$ cat src/rtl/uart_rx.sv
// UART receiver: start(0), 8 data bits LSB first, one parity bit, stop(1).
// Each byte is presented with a one-cycle rx_valid strobe and parity/framing status.
module uart_rx #(
   parameter int CLKS_PER_BIT = 16,
   parameter int PARITY_ODD   = 0
) (
   input  logic       clk,
   input  logic       rst,
   input  logic       rx_data_in,
   output logic [7:0] rx_data,
   output logic       rx_valid,
   output logic       parity_error,
   output logic       framing_error,
   output logic       rx_busy
);

   localparam int CW = (CLKS_PER_BIT > 2) ? $clog2(CLKS_PER_BIT) : 1;
   localparam logic [CW-1:0] LAST = CW'(CLKS_PER_BIT - 1);
   localparam logic [CW-1:0] HALF = CW'((CLKS_PER_BIT - 1) / 2);
   localparam logic          ODD  = (PARITY_ODD != 0);

   typedef enum logic [2:0] {IDLE, START, DATA, PARITY, STOP} state_t;

   state_t        state;
   logic [1:0]    sync_q;
   logic          rx_s;
   logic          prev;
   logic [CW-1:0] cnt;
   logic [2:0]    idx;
   logic [7:0]    shreg;
   logic          par_bit;

   // NOTE: non-blocking assignments so both flops sample the pre-edge values.
   // Reset to 1 (idle level) so reset itself never looks like a start edge.
   always_ff @(posedge clk) begin
      if (rst) sync_q <= 2'b11;
      else     sync_q <= {sync_q[0], rx_data_in};
   end

   assign rx_s = sync_q[1];

   always_ff @(posedge clk) begin
      if (rst) begin
         state         <= IDLE;
         prev          <= 1'b1;
         cnt           <= '0;
         idx           <= '0;
         shreg         <= '0;
         par_bit       <= 1'b0;
         rx_data       <= 8'h00;
         rx_valid      <= 1'b0;
         parity_error  <= 1'b0;
         framing_error <= 1'b0;
         rx_busy       <= 1'b0;
      end else begin
         prev     <= rx_s;
         rx_valid <= 1'b0;
         unique case (state)
            IDLE: begin
               // Falling edge only, so a line stuck low cannot retrigger.
               if (prev && !rx_s) begin
                  state   <= START;
                  cnt     <= '0;
                  rx_busy <= 1'b1;
               end
            end
            START: begin
               if (cnt == HALF) begin
                  if (rx_s) begin
                     state   <= IDLE;
                     rx_busy <= 1'b0;
                  end else begin
                     state <= DATA;
                     cnt   <= '0;
                     idx   <= '0;
                  end
               end else begin
                  cnt <= cnt + 1'b1;
               end
            end
            DATA: begin
               if (cnt == LAST) begin
                  shreg <= {rx_s, shreg[7:1]};
                  cnt   <= '0;
                  if (idx == 3'd7) state <= PARITY;
                  else             idx   <= idx + 3'd1;
               end else begin
                  cnt <= cnt + 1'b1;
               end
            end
            PARITY: begin
               if (cnt == LAST) begin
                  par_bit <= rx_s;
                  cnt     <= '0;
                  state   <= STOP;
               end else begin
                  cnt <= cnt + 1'b1;
               end
            end
            STOP: begin
               if (cnt == LAST) begin
                  state         <= IDLE;
                  cnt           <= '0;
                  rx_data       <= shreg;
                  parity_error  <= (^shreg) ^ par_bit ^ ODD;
                  framing_error <= ~rx_s;
                  rx_valid      <= 1'b1;
                  rx_busy       <= 1'b0;
               end else begin
                  cnt <= cnt + 1'b1;
               end
            end
            default: begin
               state   <= IDLE;
               rx_busy <= 1'b0;
            end
         endcase
      end
   end

endmodule

$ cat config.mk
export PLATFORM = asap7
export DESIGN_NAME = uart_rx
export DESIGN_NICKNAME = d
export VERILOG_FILES = /design/src/rtl/uart_rx.sv
export SDC_FILE = /design/constraint.sdc
export NUM_CORES = 1
export LEC_CHECK = 0
export BUFFER_PORTS_ARGS = -buffer_cell BUFx2_ASAP7_75t_R
export CORE_AREA = 1 1 10.7 10.9
export CORNER = WC
export CTS_CLUSTER_DIAMETER = 10
export CTS_CLUSTER_SIZE = 28
export DETAILED_ROUTE_END_ITERATION = 8
export DIE_AREA = 0 0 11.7 11.9
export GPL_ROUTABILITY_DRIVEN = 0
export PLACE_DENSITY = 0.53
export SYNTH_ARGS = -nofsm -noshare
export SYNTH_HDL_FRONTEND = slang
export SYNTH_SLANG_ARGS = --single-unit
$ cat constraint.sdc
# times in ps, capacitances in fF
create_clock -name clk -period 849 [get_ports clk]
set_input_delay 84.9 -clock clk [delete_from_list [all_inputs] [get_ports clk]]
set_output_delay 84.9 -clock clk [all_outputs]
set_load 3 [all_outputs]
---- Word-level counts from Yosys, hierarchy flattened ----
Cells that the tools add are included.
operators by class
  bitwise gates (word level) .............. 4
  reductions and logical operators ........ 16
  add/subtract/negate cells ............... 2
  equality and inequality tests ........... 17
  muxes and demuxes ....................... 24
operators with widths
  operator                                                                count
  3-bit 2-to-1 mux                                                        10
  2-bit inequality test (second input constant)                           9
  4-bit 2-to-1 mux                                                        4
  3-bit one-hot mux with 5 select lines                                   1
  4-bit one-hot mux with 3 select lines                                   1
  5-bit AND reduction                                                     2
  8-bit XOR reduction                                                     1
  3-bit by 2-bit equality test with 1-bit output (second input constant)  2
  3-bit equality test (second input constant)                             2
  3-bit one-hot mux with 2 select lines                                   1
  2-bit AND reduction                                                     3
  6-bit AND reduction                                                     1
  1-bit 2-to-1 mux                                                        5
  4-bit by 1-bit adder with 4-bit output (second input constant)          1
  4-bit by 3-bit equality test with 1-bit output (second input constant)  1
  4-bit equality test (second input constant)                             1
  1-bit one-hot mux with 4 select lines                                   1
  2-bit OR reduction                                                      2
  3-bit by 1-bit adder with 3-bit output (second input constant)          1
  3-bit by 1-bit equality test with 1-bit output (second input constant)  1
  3-bit logical NOT                                                       1
  3-bit inequality test (second input constant)                           1
  1-bit NOT                                                               3
  3-bit AND reduction                                                     1
  other kinds (7)                                                         7
storage, ports and cells
  output and inout port bits .............. 12
  bits in registers ....................... 34

---- Depth between registers and ports, before layout ----
Gate-level depths: netlist of run 1.
  word-level depth ........................ 4
  mapped depth ............................ 7

---- Least setup slack after synthesis of run 1 ----
No wires, ideal clock.
  kind .................................... register to register
  from .................................... register cnt[0]
  to ...................................... register par_bit
  buffers on the path ..................... 2
  period minus slack after synthesis ...... 428.7 ps
  arrival time ............................ 401.8 ps
  cell stages (with the launch flop) ...... 8
  path slack .............................. 420.3 ps
  cells stage by stage .................... DFFHQNx1 OR3x2 OR2x2 BUFx6f OR4x1 NAND2x1 OA211x2 BUFx6f
on the way
  word-level cells in the longest chain between the ends .. 2
RTL lines
  element                        line  source
  start, declared                28    logic [CW-1:0] cnt;
  start signal, assigned         78    cnt <= cnt + 1'b1;
  start signal, assigned         88    cnt <= cnt + 1'b1;
  start signal, assigned         97    cnt <= cnt + 1'b1;
  4-bit equality test            92    if (cnt == LAST) begin
  2-bit AND reduction (no line)  --
  end signal, assigned           93    par_bit <= rx_s;
  end, declared                  31    logic par_bit;
Every way passes these cells.
A chain may end at the register's enable or synchronous reset.

---- Final worst setup path of run 1 ----
  from .................................... register state[1]
  to ...................................... register idx[1]
on the way
  word-level cells in the longest chain between the ends .. 3
RTL lines
  element                                                                                                           line  source
  start, declared                                                                                                   24    state_t state;
  start signal, assigned                                                                                            44    state <= IDLE;
  start signal, assigned                                                                                            62    state <= START;
  start signal, assigned                                                                                            70    state <= IDLE;
  3-bit by 2-bit equality test with 1-bit output or 3-bit by 1-bit equality test with 1-bit output (tied branches)  58    unique case (state)
  2-bit inequality test (no line) or 2-bit nonzero test (tied branches)                                             --
  5-bit AND reduction (no line)                                                                                     --
  end signal, assigned                                                                                              86    else idx <= idx + 3'd1;
  end, declared                                                                                                     29    logic [2:0] idx;
Several ways; a longest one is shown, not always the timed one.

==> results of run 1 <==
==> cell families after synthesis <==
| group | Yosys count |
|---|---|
| AOI/OAI and AO/OA | 58 |
| DFF | 34 |
| and+or+nand+nor | 47 |
| xor gates and xnor gates | 8 |
| buffers and inverters | 66 |
==> cells in the mapped netlist, drive strengths merged <==
cell type	instances	area share
OA211	20	0.088
AND3	8	0.026
NAND3	1	0.011
OR3	4	0.014
NAND2	16	0.053
DFFHQN	34	0.38
XNOR2	7	0.042
AO32	2	0.0088
OR4	1	0.0039
AOI211	1	0.0066
BUF	33	0.10
OR2	2	0.0066
OAI22	1	0.0055
AO21	17	0.057
XOR2	1	0.0061
AOI21	6	0.026
INV	33	0.055
OAI21	2	0.0088
OA21	5	0.019
AOI22	1	0.0055
AND5	2	0.0088
OA31	1	0.0083
AOI221	2	0.015
NOR2	5	0.017
OR5	1	0.0044
AND4	4	0.015
AND2	3	0.0099
==> layer usage <==
layer | vias up | share of wire | track usage
M1 | 671 | - | -
M2 | 871 | 0.44 | 0.0856
M3 | 70 | 0.45 | 0.0705
M4 | 12 | 0.071 | 0.0168
M5 | 0 | 0.028 | 0.0122
M6 | 0 | 0 | 0
M7 | - | 0 | 0
==> power by group <==
group          switching (mW)  internal (mW)  leakage (nW)  total, mW
sequential            0.00127         0.0380          88.0     0.0393
clock                  0.0134        0.00719          8.72     0.0206
combinational         0.00367        0.00301           255    0.00693
total                  0.0184         0.0482           352     0.0669
==> worst max-delay path by stage <==
stage	from	slack [ps]	cells after the start	to
after floorplan	cnt[0]	420	7	par_bit
after global placement	state[0]	368	4	idx[1]
after detailed placement	state[1]	359	5	idx[1]
after CTS	state[1]	357	5	idx[1]
after global routing	state[1]	340	5	idx[1]
final	state[1]	354	5	idx[1]
==> state kept, by name, summed over array words and instances (netlist names) <==
name and flops:
rx_data 8, shreg 8, cnt 4, idx 3, state 3, sync_q 2, framing_error 1, par_bit 1
parity_error 1, prev 1, rx_busy 1, rx_valid 1
==> area by class of cell <==
class	count	area (um2)	share of cell area
tap	72	2.10	0.0762
multi-input combinational	113	12.4	0.449
timing repair buffer	15	1.09	0.0397
inverter	33	1.46	0.0529
sequential	34	9.91	0.360
clock buffer	6	0.481	0.0175
clock inverter	2	0.146	0.00529
==> metrics by stage <==
stage / area [um2] / hold slack (ps) / utilization
2_1_floorplan: 26.4 / 67.4 / -
3_3_place_gp: 26.9 / 68.0 / 0.287
3_5_place_dp: 26.9 / 68.2 / 0.287
4_1_cts: 27.6 / 34.2 / 0.293
5_1_grt: 27.6 / 27.4 / 0.293
6_report: 27.6 / 34.5 / 0.293
==> worst register-to-register path: cells and delay by family (launching register included) <==
kind | cells | stage delay, ps
simple gates | 2 | 175
flops | 1 | 140
compound gates | 2 | 125
buf+inv | 1 | 37
==> out/qor_table.md, run 1 <==
| Parameter | Reported |
| --- | --- |
| Result of the run | completed |
| Detailed router's first-iteration violation count | 47 |
| Total GRT Usage | 0.0377 |
| Total power | 66.9 uW |
| Reg-to-Reg Start | state[1] |
| Post-layout worst setup margin | 354 ps |
| Remaining max-slew budget at the tightest pin | 0.332 |
| List of cells traversed by the critical path | INVx2 > AND3x1 > AO32x1 > AND5x1 > OA21x2 |
| Y dimension of the die | 11.9 um |
| Antenna diode count | 0 |
| Vias | 1624 |
| Crit Path Class | flop to flop |
| Num Clock Sinks | 34 |
| Upper clock frequency limit | 2.02 GHz |
| Number of placed cells counting well taps | 267 |
| Worst slew pin tran | 214 ps |
| Core Box Area | 94.0 um2 |
| Hold EP | sync_q[0] |
| Min Clock Period, post-route | 495 ps |
| Highest-count cells in the layout ignoring fill and taps | DFFHQNx1_ASAP7_75t_R, INVx1_ASAP7_75t_R, OA211x2_ASAP7_75t_R, BUFx2_ASAP7_75t_R |
| Reg-to-Reg End | idx[1] |
| Worst path bufs/invs | 1 |
| DIE WIDTH | 11.7 um |
| Number of instances in the synthesized netlist | 213 |
| Biggest fanout along the worst timing path | 14 |
| Synth cell types | 33 |
| Global-route wire length before repair | 669 um |
| Number of buffers inserted during clock tree synthesis | 5 |
| Total DRC errors in the routed layout | 0 |
| Share of the synthesized area in compound gates (AO/OA/AOI/OAI) | 0.250 |
| Number of levels the H-tree was split into | 2 |
| Max stage delay on crit path | 140 ps |
| Post-detailed-route count of antenna-violating nets | 0 |
| Worst Hold Class | input port to flop |
| Register-to-Register Path Depth | 5 |
| Total Die Area | 139 um2 |
| Root buffer selected by CTS | BUFx2_ASAP7_75t_R |
| CP endpoint kind | flop |
| WL final | 396 um |
| Final hold violation count | 0 |
| Number of buffers added for setup after CTS | 0 |
| Cell area after synthesis | 26.4 um2 |
| Vias in the first global route | 1480 |
| Area fraction in and, or, nand and nor cells after synthesis | 0.170 |
| R2R Setup Slk | 354 ps |
| Required time worst endpoint | 908 ps |
| Static leakage | 352 nW |
| Number of warnings issued by yosys | 1 |
| Final worst-path cycle share | 0.583 |
| Area share of fa/ha/maj cells after synthesis | 0 |
| Non-filler instance count after layout | 275 |
| Port buffer count | 14 |
| Pin count of the biggest net entering global routing | 25 |
| Launch instance of the worst min-delay path | rx_data_in |
| Reg clk slew, reported paths | 51 ps |
| M4 layer wire length in the routed design | 28 um |
| Number of nets in the layout | 205 |
| Routed M2 length | 176 um |
| Clock tree buffer depth | 2 |
| Slew Limit Fails | 0 |
| Initial core utilization | 0.281 |
| TritonCTS clock tree | built |
| Most common cell after layout, fill and taps aside | DFFHQNx1_ASAP7_75t_R |
| Total congestion overflow | 0 |
| Wire per inst | 1.44 um |
| Post-CTS resize count | 0 |
| Clock latency on the worst-skew pair | 80 ps |
| Critical Path Slowest Stage Cell | DFFHQNx1_ASAP7_75t_R |
| Fraction of layout instances using a drive strength above 1 | 0.325 |
| Drt first pass iters | 2 |
| Maximum vdd ir drop | 567 uV |
| Cts hold-fix bufs | 0 |
| Average instance area after synthesis | 0.124 um2 |
| Worst setup slack after placement | 359 ps |
| Maximum clock skew at final layout | 8.65 ps |
| Setup TNS | 0 ps |
| Placed wire-length estimate after detailed placement | 277 um |
| Data arrival, critical path | 554 ps |
| RSZ-0062 raised after global routing | no |
| Number of primary I/O pins | 15 |
| Fraction of the yosys area taken by sequential cells | 0.375 |
| M3 wirelength from detailed routing | 180 um |
| Critical path startpoint category | flop |
| Number of synthesized register bits | 34 |
| Number of violations of the max-capacitance limit | 0 |
| Fill cell total of the finished layout | 442 |
| Category of cells accounting for the largest share of critical-path delay | simple AND/OR/NAND/NOR gates |
| Count of endpoints failing setup in the final report | 0 |
| Min-Delay Path Depth | 2 |
| Syn-to-layout area delta | 4.30% |
| Syn Nets | 216 |
| Via/cell ratio | 5.91 |
| Xor and xnor fraction of the mapped netlist area | 0.0485 |
| Number of rows in the core area | 36 |
| Combinational family with the most area after synthesis | compound AO/OA/AOI/OAI gates |
| Power per standard cell area | 2430 nW/um2 |
(Power assumes the default switching activity.)
==> inputs of run 2 (changes only) <==
Settings changed: PLACE_DENSITY 0.53 to 0.54.
Clock period 849 ps to 400 ps, I/O delays scaled along.
==> out/qor_table.md, run 2 (synthesis gave the netlist of run 1 again) <==
| Parameter | Reported |
| --- | --- |
| Result of the run | completed |
| Core Box Area | 94.0 um2 |
| Min Clock Period, post-route | 387 ps |
| Pin count of the biggest net entering global routing | 24 |
| Detailed router's first-iteration violation count | 15 |
| Remaining max-slew budget at the tightest pin | 0.684 |
| Crit Path Class | flop to flop |
| DIE WIDTH | 11.7 um |
| TritonCTS clock tree | built |
| Final worst-path cycle share | 0.967 |
| Root buffer selected by CTS | BUFx2_ASAP7_75t_R |
| Critical path startpoint category | flop |
| Num Clock Sinks | 34 |
| Clock latency on the worst-skew pair | 81 ps |
| Post-CTS resize count | 0 |
| Static leakage | 404 nW |
| Routed M2 length | 182 um |
| Slew Limit Fails | 0 |
| Required time worst endpoint | 462 ps |
| Via/cell ratio | 5.74 |
| Critical Path Slowest Stage Cell | DFFHQNx1_ASAP7_75t_R |
| Total congestion overflow | 0 |
| Final Instance Area | 29.7 um2 |
| Worst slew pin tran | 101 ps |
| Post-detailed-route count of antenna-violating nets | 0 |
| Total Die Area | 139 um2 |
| Cts hold-fix bufs | 2 |
| Wire per inst | 1.40 um |
| Vias | 1670 |
| Maximum vdd ir drop | 1800 uV |
| Number of rows in the core area | 36 |
| Maximum clock skew at final layout | 8.47 ps |
| Global-route wire length before repair | 683 um |
| Vias in the first global route | 1564 |
| Initial core utilization | 0.281 |
| Number of violations of the max-capacitance limit | 0 |
| Drt first pass iters | 3 |
| Count of endpoints failing setup in the final report | 0 |
| Upper clock frequency limit | 2.58 GHz |
| Post-route worst hold slack | 12.9 ps |
| Number of nets in the layout | 221 |
| Antenna diode count | 0 |
| Highest-count cells in the layout ignoring fill and taps | DFFHQNx1_ASAP7_75t_R, INVx1_ASAP7_75t_R, BUFx2_ASAP7_75t_R |
| Power per standard cell area | 6090 nW/um2 |
| M3 wirelength from detailed routing | 192 um |
| Fraction of layout instances using a drive strength above 1 | 0.374 |
| Data arrival, critical path | 449 ps |
| Total GRT Usage | 0.0378 |
| Most common cell after layout, fill and taps aside | DFFHQNx1_ASAP7_75t_R |
| WL final | 406 um |
| M4 layer wire length in the routed design | 23 um |
| Largest registers in the final layout | rx_data (8), shreg (8), cnt (4) |
| Y dimension of the die | 11.9 um |
| CP endpoint kind | flop |
| Reg clk slew, reported paths | 54 ps |
| Clock tree buffer depth | 2 |
| Number of buffers added for setup after CTS | 0 |
| Total DRC errors in the routed layout | 0 |
| List of cells traversed by the critical path | BUFx2 > INVx2 > AND3x1 > AO32x1 > AND5x1 > OA21x2 |
| Syn-to-layout area delta | 12.2% |
| Max stage delay on crit path | 99 ps |
| Number of primary I/O pins | 15 |
| Biggest fanout along the worst timing path | 5 |
| R2R Setup Slk | 13 ps |
| Number of buffers inserted during clock tree synthesis | 5 |
| RSZ-0062 raised after global routing | no |
| Port buffer count | 14 |
| Total placed instance area | 28.2 um2 |
| Final hold violation count | 0 |
| Placed wire-length estimate after detailed placement | 296 um |
| Worst Hold Class | input port to flop |
| Number of levels the H-tree was split into | 2 |
run 2: cell count changes in the layout (fill, tap and decap cells not counted):
| cell | before | now |
|---|---|---|
| BUFx2_ASAP7_75t_R | 20 | 31 |
| BUFx24_ASAP7_75t_R | 0 | 2 |
| BUFx3_ASAP7_75t_R | 0 | 2 |
| BUFx4f_ASAP7_75t_R | 1 | 0 |
| BUFx6f_ASAP7_75t_R | 0 | 3 |
| INVx3_ASAP7_75t_R | 2 | 1 |
run 2: path summary, 6_finish.rpt:
check / startpoint / to / cells past startpoint
setup / recovery: state[1] / idx[1] / 6
hold / removal: rx_data_in / sync_q[0] / 3
setup reg to reg: state[1] / idx[1] / 6
hold reg to reg: sync_q[0] / sync_q[1] / 1
run 2: area by class of cell:
class	count	area, um2
clock buffer	7	1.24
clock inverter	1	0.0729
fill	458	64.3
inverter	33	1.46
multi-input combinational	113	12.4
sequential	34	9.91
tap	72	2.10
timing repair buffer	31	2.51
run 2: where the power goes:
group | total [mW] | internal [mW] | switching [mW] | leakage [nW]
Clock | 0.0798 | 0.0500 | 0.0297 | 25.6
Combinational | 0.0195 | 0.00882 | 0.0104 | 291
Sequential | 0.0815 | 0.0806 | 0.000779 | 88.0
Total | 0.181 | 0.139 | 0.0409 | 404
run 2: worst max-delay path: cells and delay by family, from the launching register on:
family / cells / cell delay, ps
and+or+nand+nor: 2 / 108
buffers and inverters: 2 / 72
DFF: 1 / 99
AOI/OAI and AO/OA: 2 / 91
run 2: per-stage QoR:
stage	total power, mW	TNS (ps)	util	setup slack, ps	instances
3_5_place_dp	0.104	0	0.300	17.6	281
4_1_cts	0.182	0	0.316	10.1	291
6_report	0.181	0	0.316	13.0	291
3_3_place_gp	0.104	0	0.300	21.4	281
5_1_grt	0.185	0	0.316	2.40	291
2_1_floorplan	0.100	-27.0	-	-24.0	213
run 2: routing by layer:
layer	GRT usage	vias up	share of wire
M2	0.0870	911	0.45
M3	0.0718	46	0.47
M7	0	-	0
M6	0	0	0
M4	0.0162	10	0.057
M5	0.00945	0	0.017
M1	-	703	-
==> inputs of run 3 (changes only) <==
Settings changed: MAX_ROUTING_LAYER set to M5.
==> out/qor_table.md, run 3 (synthesis gave the netlist of run 1 again) <==
| Parameter | Reported |
| --- | --- |
| Clock tree buffer depth | 2 |
| Final worst-path cycle share | 0.971 |
| Power per standard cell area | 5780 nW/um2 |
| Root buffer selected by CTS | BUFx2_ASAP7_75t_R |
| Vias | 1658 |
| Detailed router's first-iteration violation count | 37 |
| Y dimension of the die | 11.9 um |
| Most common cell after layout, fill and taps aside | DFFHQNx1_ASAP7_75t_R |
| Upper clock frequency limit | 2.57 GHz |
| Min Clock Period, post-route | 389 ps |
| Category of cells accounting for the largest share of critical-path delay | simple AND/OR/NAND/NOR gates |
| Internal power contribution | 131 uW |
| Setup TNS | 0 ps |
| Wire per inst | 1.41 um |
| Largest registers in the final layout | rx_data (8), shreg (8), cnt (4) |
| Number of rows in the core area | 36 |
| Port buffer count | 14 |
| Num Clock Sinks | 34 |
| TritonCTS clock tree | built |
| Antenna diode count | 0 |
| Number of nets in the layout | 221 |
| CP endpoint kind | flop |
| Number of buffers inserted during clock tree synthesis | 5 |
| WL final | 409 um |
| Max stage delay on crit path | 98 ps |
| Number of violations of the max-capacitance limit | 0 |
| Static leakage | 400 nW |
| Reg clk slew, reported paths | 49 ps |
| Fraction of layout instances using a drive strength above 1 | 0.379 |
| Vias in the first global route | 1573 |
| Crit Path Class | flop to flop |
| Result of the run | completed |
| Post-detailed-route count of antenna-violating nets | 0 |
| Remaining max-slew budget at the tightest pin | 0.681 |
| List of cells traversed by the critical path | BUFx2 > INVx2 > AND3x1 > AO32x1 > AND5x1 > OA21x2 |
| Number of buffers added for setup after CTS | 0 |
| Total Die Area | 139 um2 |
| Data arrival, critical path | 449 ps |
| Core Box Area | 94.0 um2 |
| Maximum vdd ir drop | 1670 uV |
| Global-route wire length before repair | 681 um |
| Worst path bufs/invs | 2 |
| Drt first pass iters | 2 |
| Number of primary I/O pins | 15 |
| Total congestion overflow | 0 |
| Maximum clock skew at final layout | 8.60 ps |
| Fraction of power consumed by combinational cells | 0.115 |
| Syn-to-layout area delta | 11.6% |
| Count of endpoints failing setup in the final report | 0 |
| Slew Limit Fails | 0 |
| Via/cell ratio | 5.70 |
| RSZ-0062 raised after global routing | no |
| Total DRC errors in the routed layout | 0 |
| Fraction of power spent switching nets | 0.231 |
| DIE WIDTH | 11.7 um |
| Clock latency on the worst-skew pair | 80 ps |
| Worst Hold Class | input port to flop |
| Final hold violation count | 0 |
| Power share of the clock group | 0.407 |
| Post-route worst hold slack | 15.8 ps |
| Pin count of the biggest net entering global routing | 24 |
| Worst slew pin tran | 102 ps |
| Critical Path Slowest Stage Cell | DFFHQNx1_ASAP7_75t_R |
| Required time worst endpoint | 461 ps |
| Number of levels the H-tree was split into | 2 |
| Highest-count cells in the layout ignoring fill and taps | DFFHQNx1_ASAP7_75t_R, INVx1_ASAP7_75t_R, BUFx2_ASAP7_75t_R |
| Critical path startpoint category | flop |
| Total GRT Usage | 0.0493 |
| Placed wire-length estimate after detailed placement | 295 um |
| Biggest fanout along the worst timing path | 5 |
| Switching pwr | 39.4 uW |
| Initial core utilization | 0.281 |
| Flop pwr share | 0.478 |
[run 3: cell types whose count changed in the layout (fill, tap and decap cells not counted), sizes merged]
| cell | change |
|---|---|
| BUF | +1 |
| INV | -1 |
[run 3: worst paths after layout]
check | start | endpoint | slack [ps] | depth (start not counted)
setup / recovery | state[1] | idx[1] | 11 | 6
hold / removal | rx_data_in | sync_q[0] | 16 | 3
setup reg to reg | state[1] | idx[1] | 11 | 6
hold reg to reg | sync_q[0] | sync_q[1] | 69 | 1
[run 3: routing by layer]
| metal | vias to the layer above | wire length [um] | GRT usage |
|---|---|---|---|
| M7 | - | 0 | - |
| M6 | 0 | 0 | - |
| M5 | 0 | 6 | 0.00884 |
| M4 | 11 | 20 | 0.0153 |
| M3 | 51 | 195 | 0.0754 |
| M2 | 893 | 186 | 0.0846 |
| M1 | 703 | - | - |
[run 3: power groups by stage]
stage          combinational, mW  clock (mW)  sequential [mW]
2_1_floorplan             0.0150           0           0.0855
3_3_place_gp              0.0193           0           0.0850
3_5_place_dp              0.0192           0           0.0850
4_1_cts                   0.0196      0.0702           0.0815
5_1_grt                   0.0207      0.0723           0.0816
6_report                  0.0197      0.0695           0.0815
[run 3: repair_timing]
| item | in CTS | in global routing |
|---|---|---|
| gates resized for setup | 0 | 1 |
| hold buffers | 2 | 0 |
| endpoints found under the hold margin | 3 | 0 |
| endpoints found under the setup margin | 0 | 1 |
[run 3: cell type report]
| class | instances | area, um2 |
|---|---|---|
| Timing Repair Buffer | 31 | 2.51 |
| Fill cell | 445 | 64.5 |
| Tap cell | 72 | 2.10 |
| Sequential cell | 34 | 9.91 |
| Multi-Input combinational cell | 113 | 12.4 |
| Inverter | 33 | 1.46 |
| Clock buffer | 8 | 1.12 |
[run 3: tightest hold or removal path: cells and delay by family]
kind | cells | cell delay, ps
buffers and inverters | 2 | 48
and+or+nand+nor | 1 | 32
[run 3: stage by stage]
| step | total power, mW | util | setup slack (ps) | instance area, um2 | std cells |
|---|---|---|---|---|---|
| after CTS | 0.171 | 0.314 | 10.9 | 29.5 | 291 |
| after floorplan | 0.100 | - | -24.0 | 26.4 | 213 |
| after global routing | 0.175 | 0.314 | 0.0499 | 29.5 | 291 |
| after global placement | 0.104 | 0.300 | 21.9 | 28.2 | 281 |
| after detailed placement | 0.104 | 0.300 | 17.0 | 28.2 | 281 |
| final | 0.171 | 0.314 | 11.4 | 29.5 | 291 |
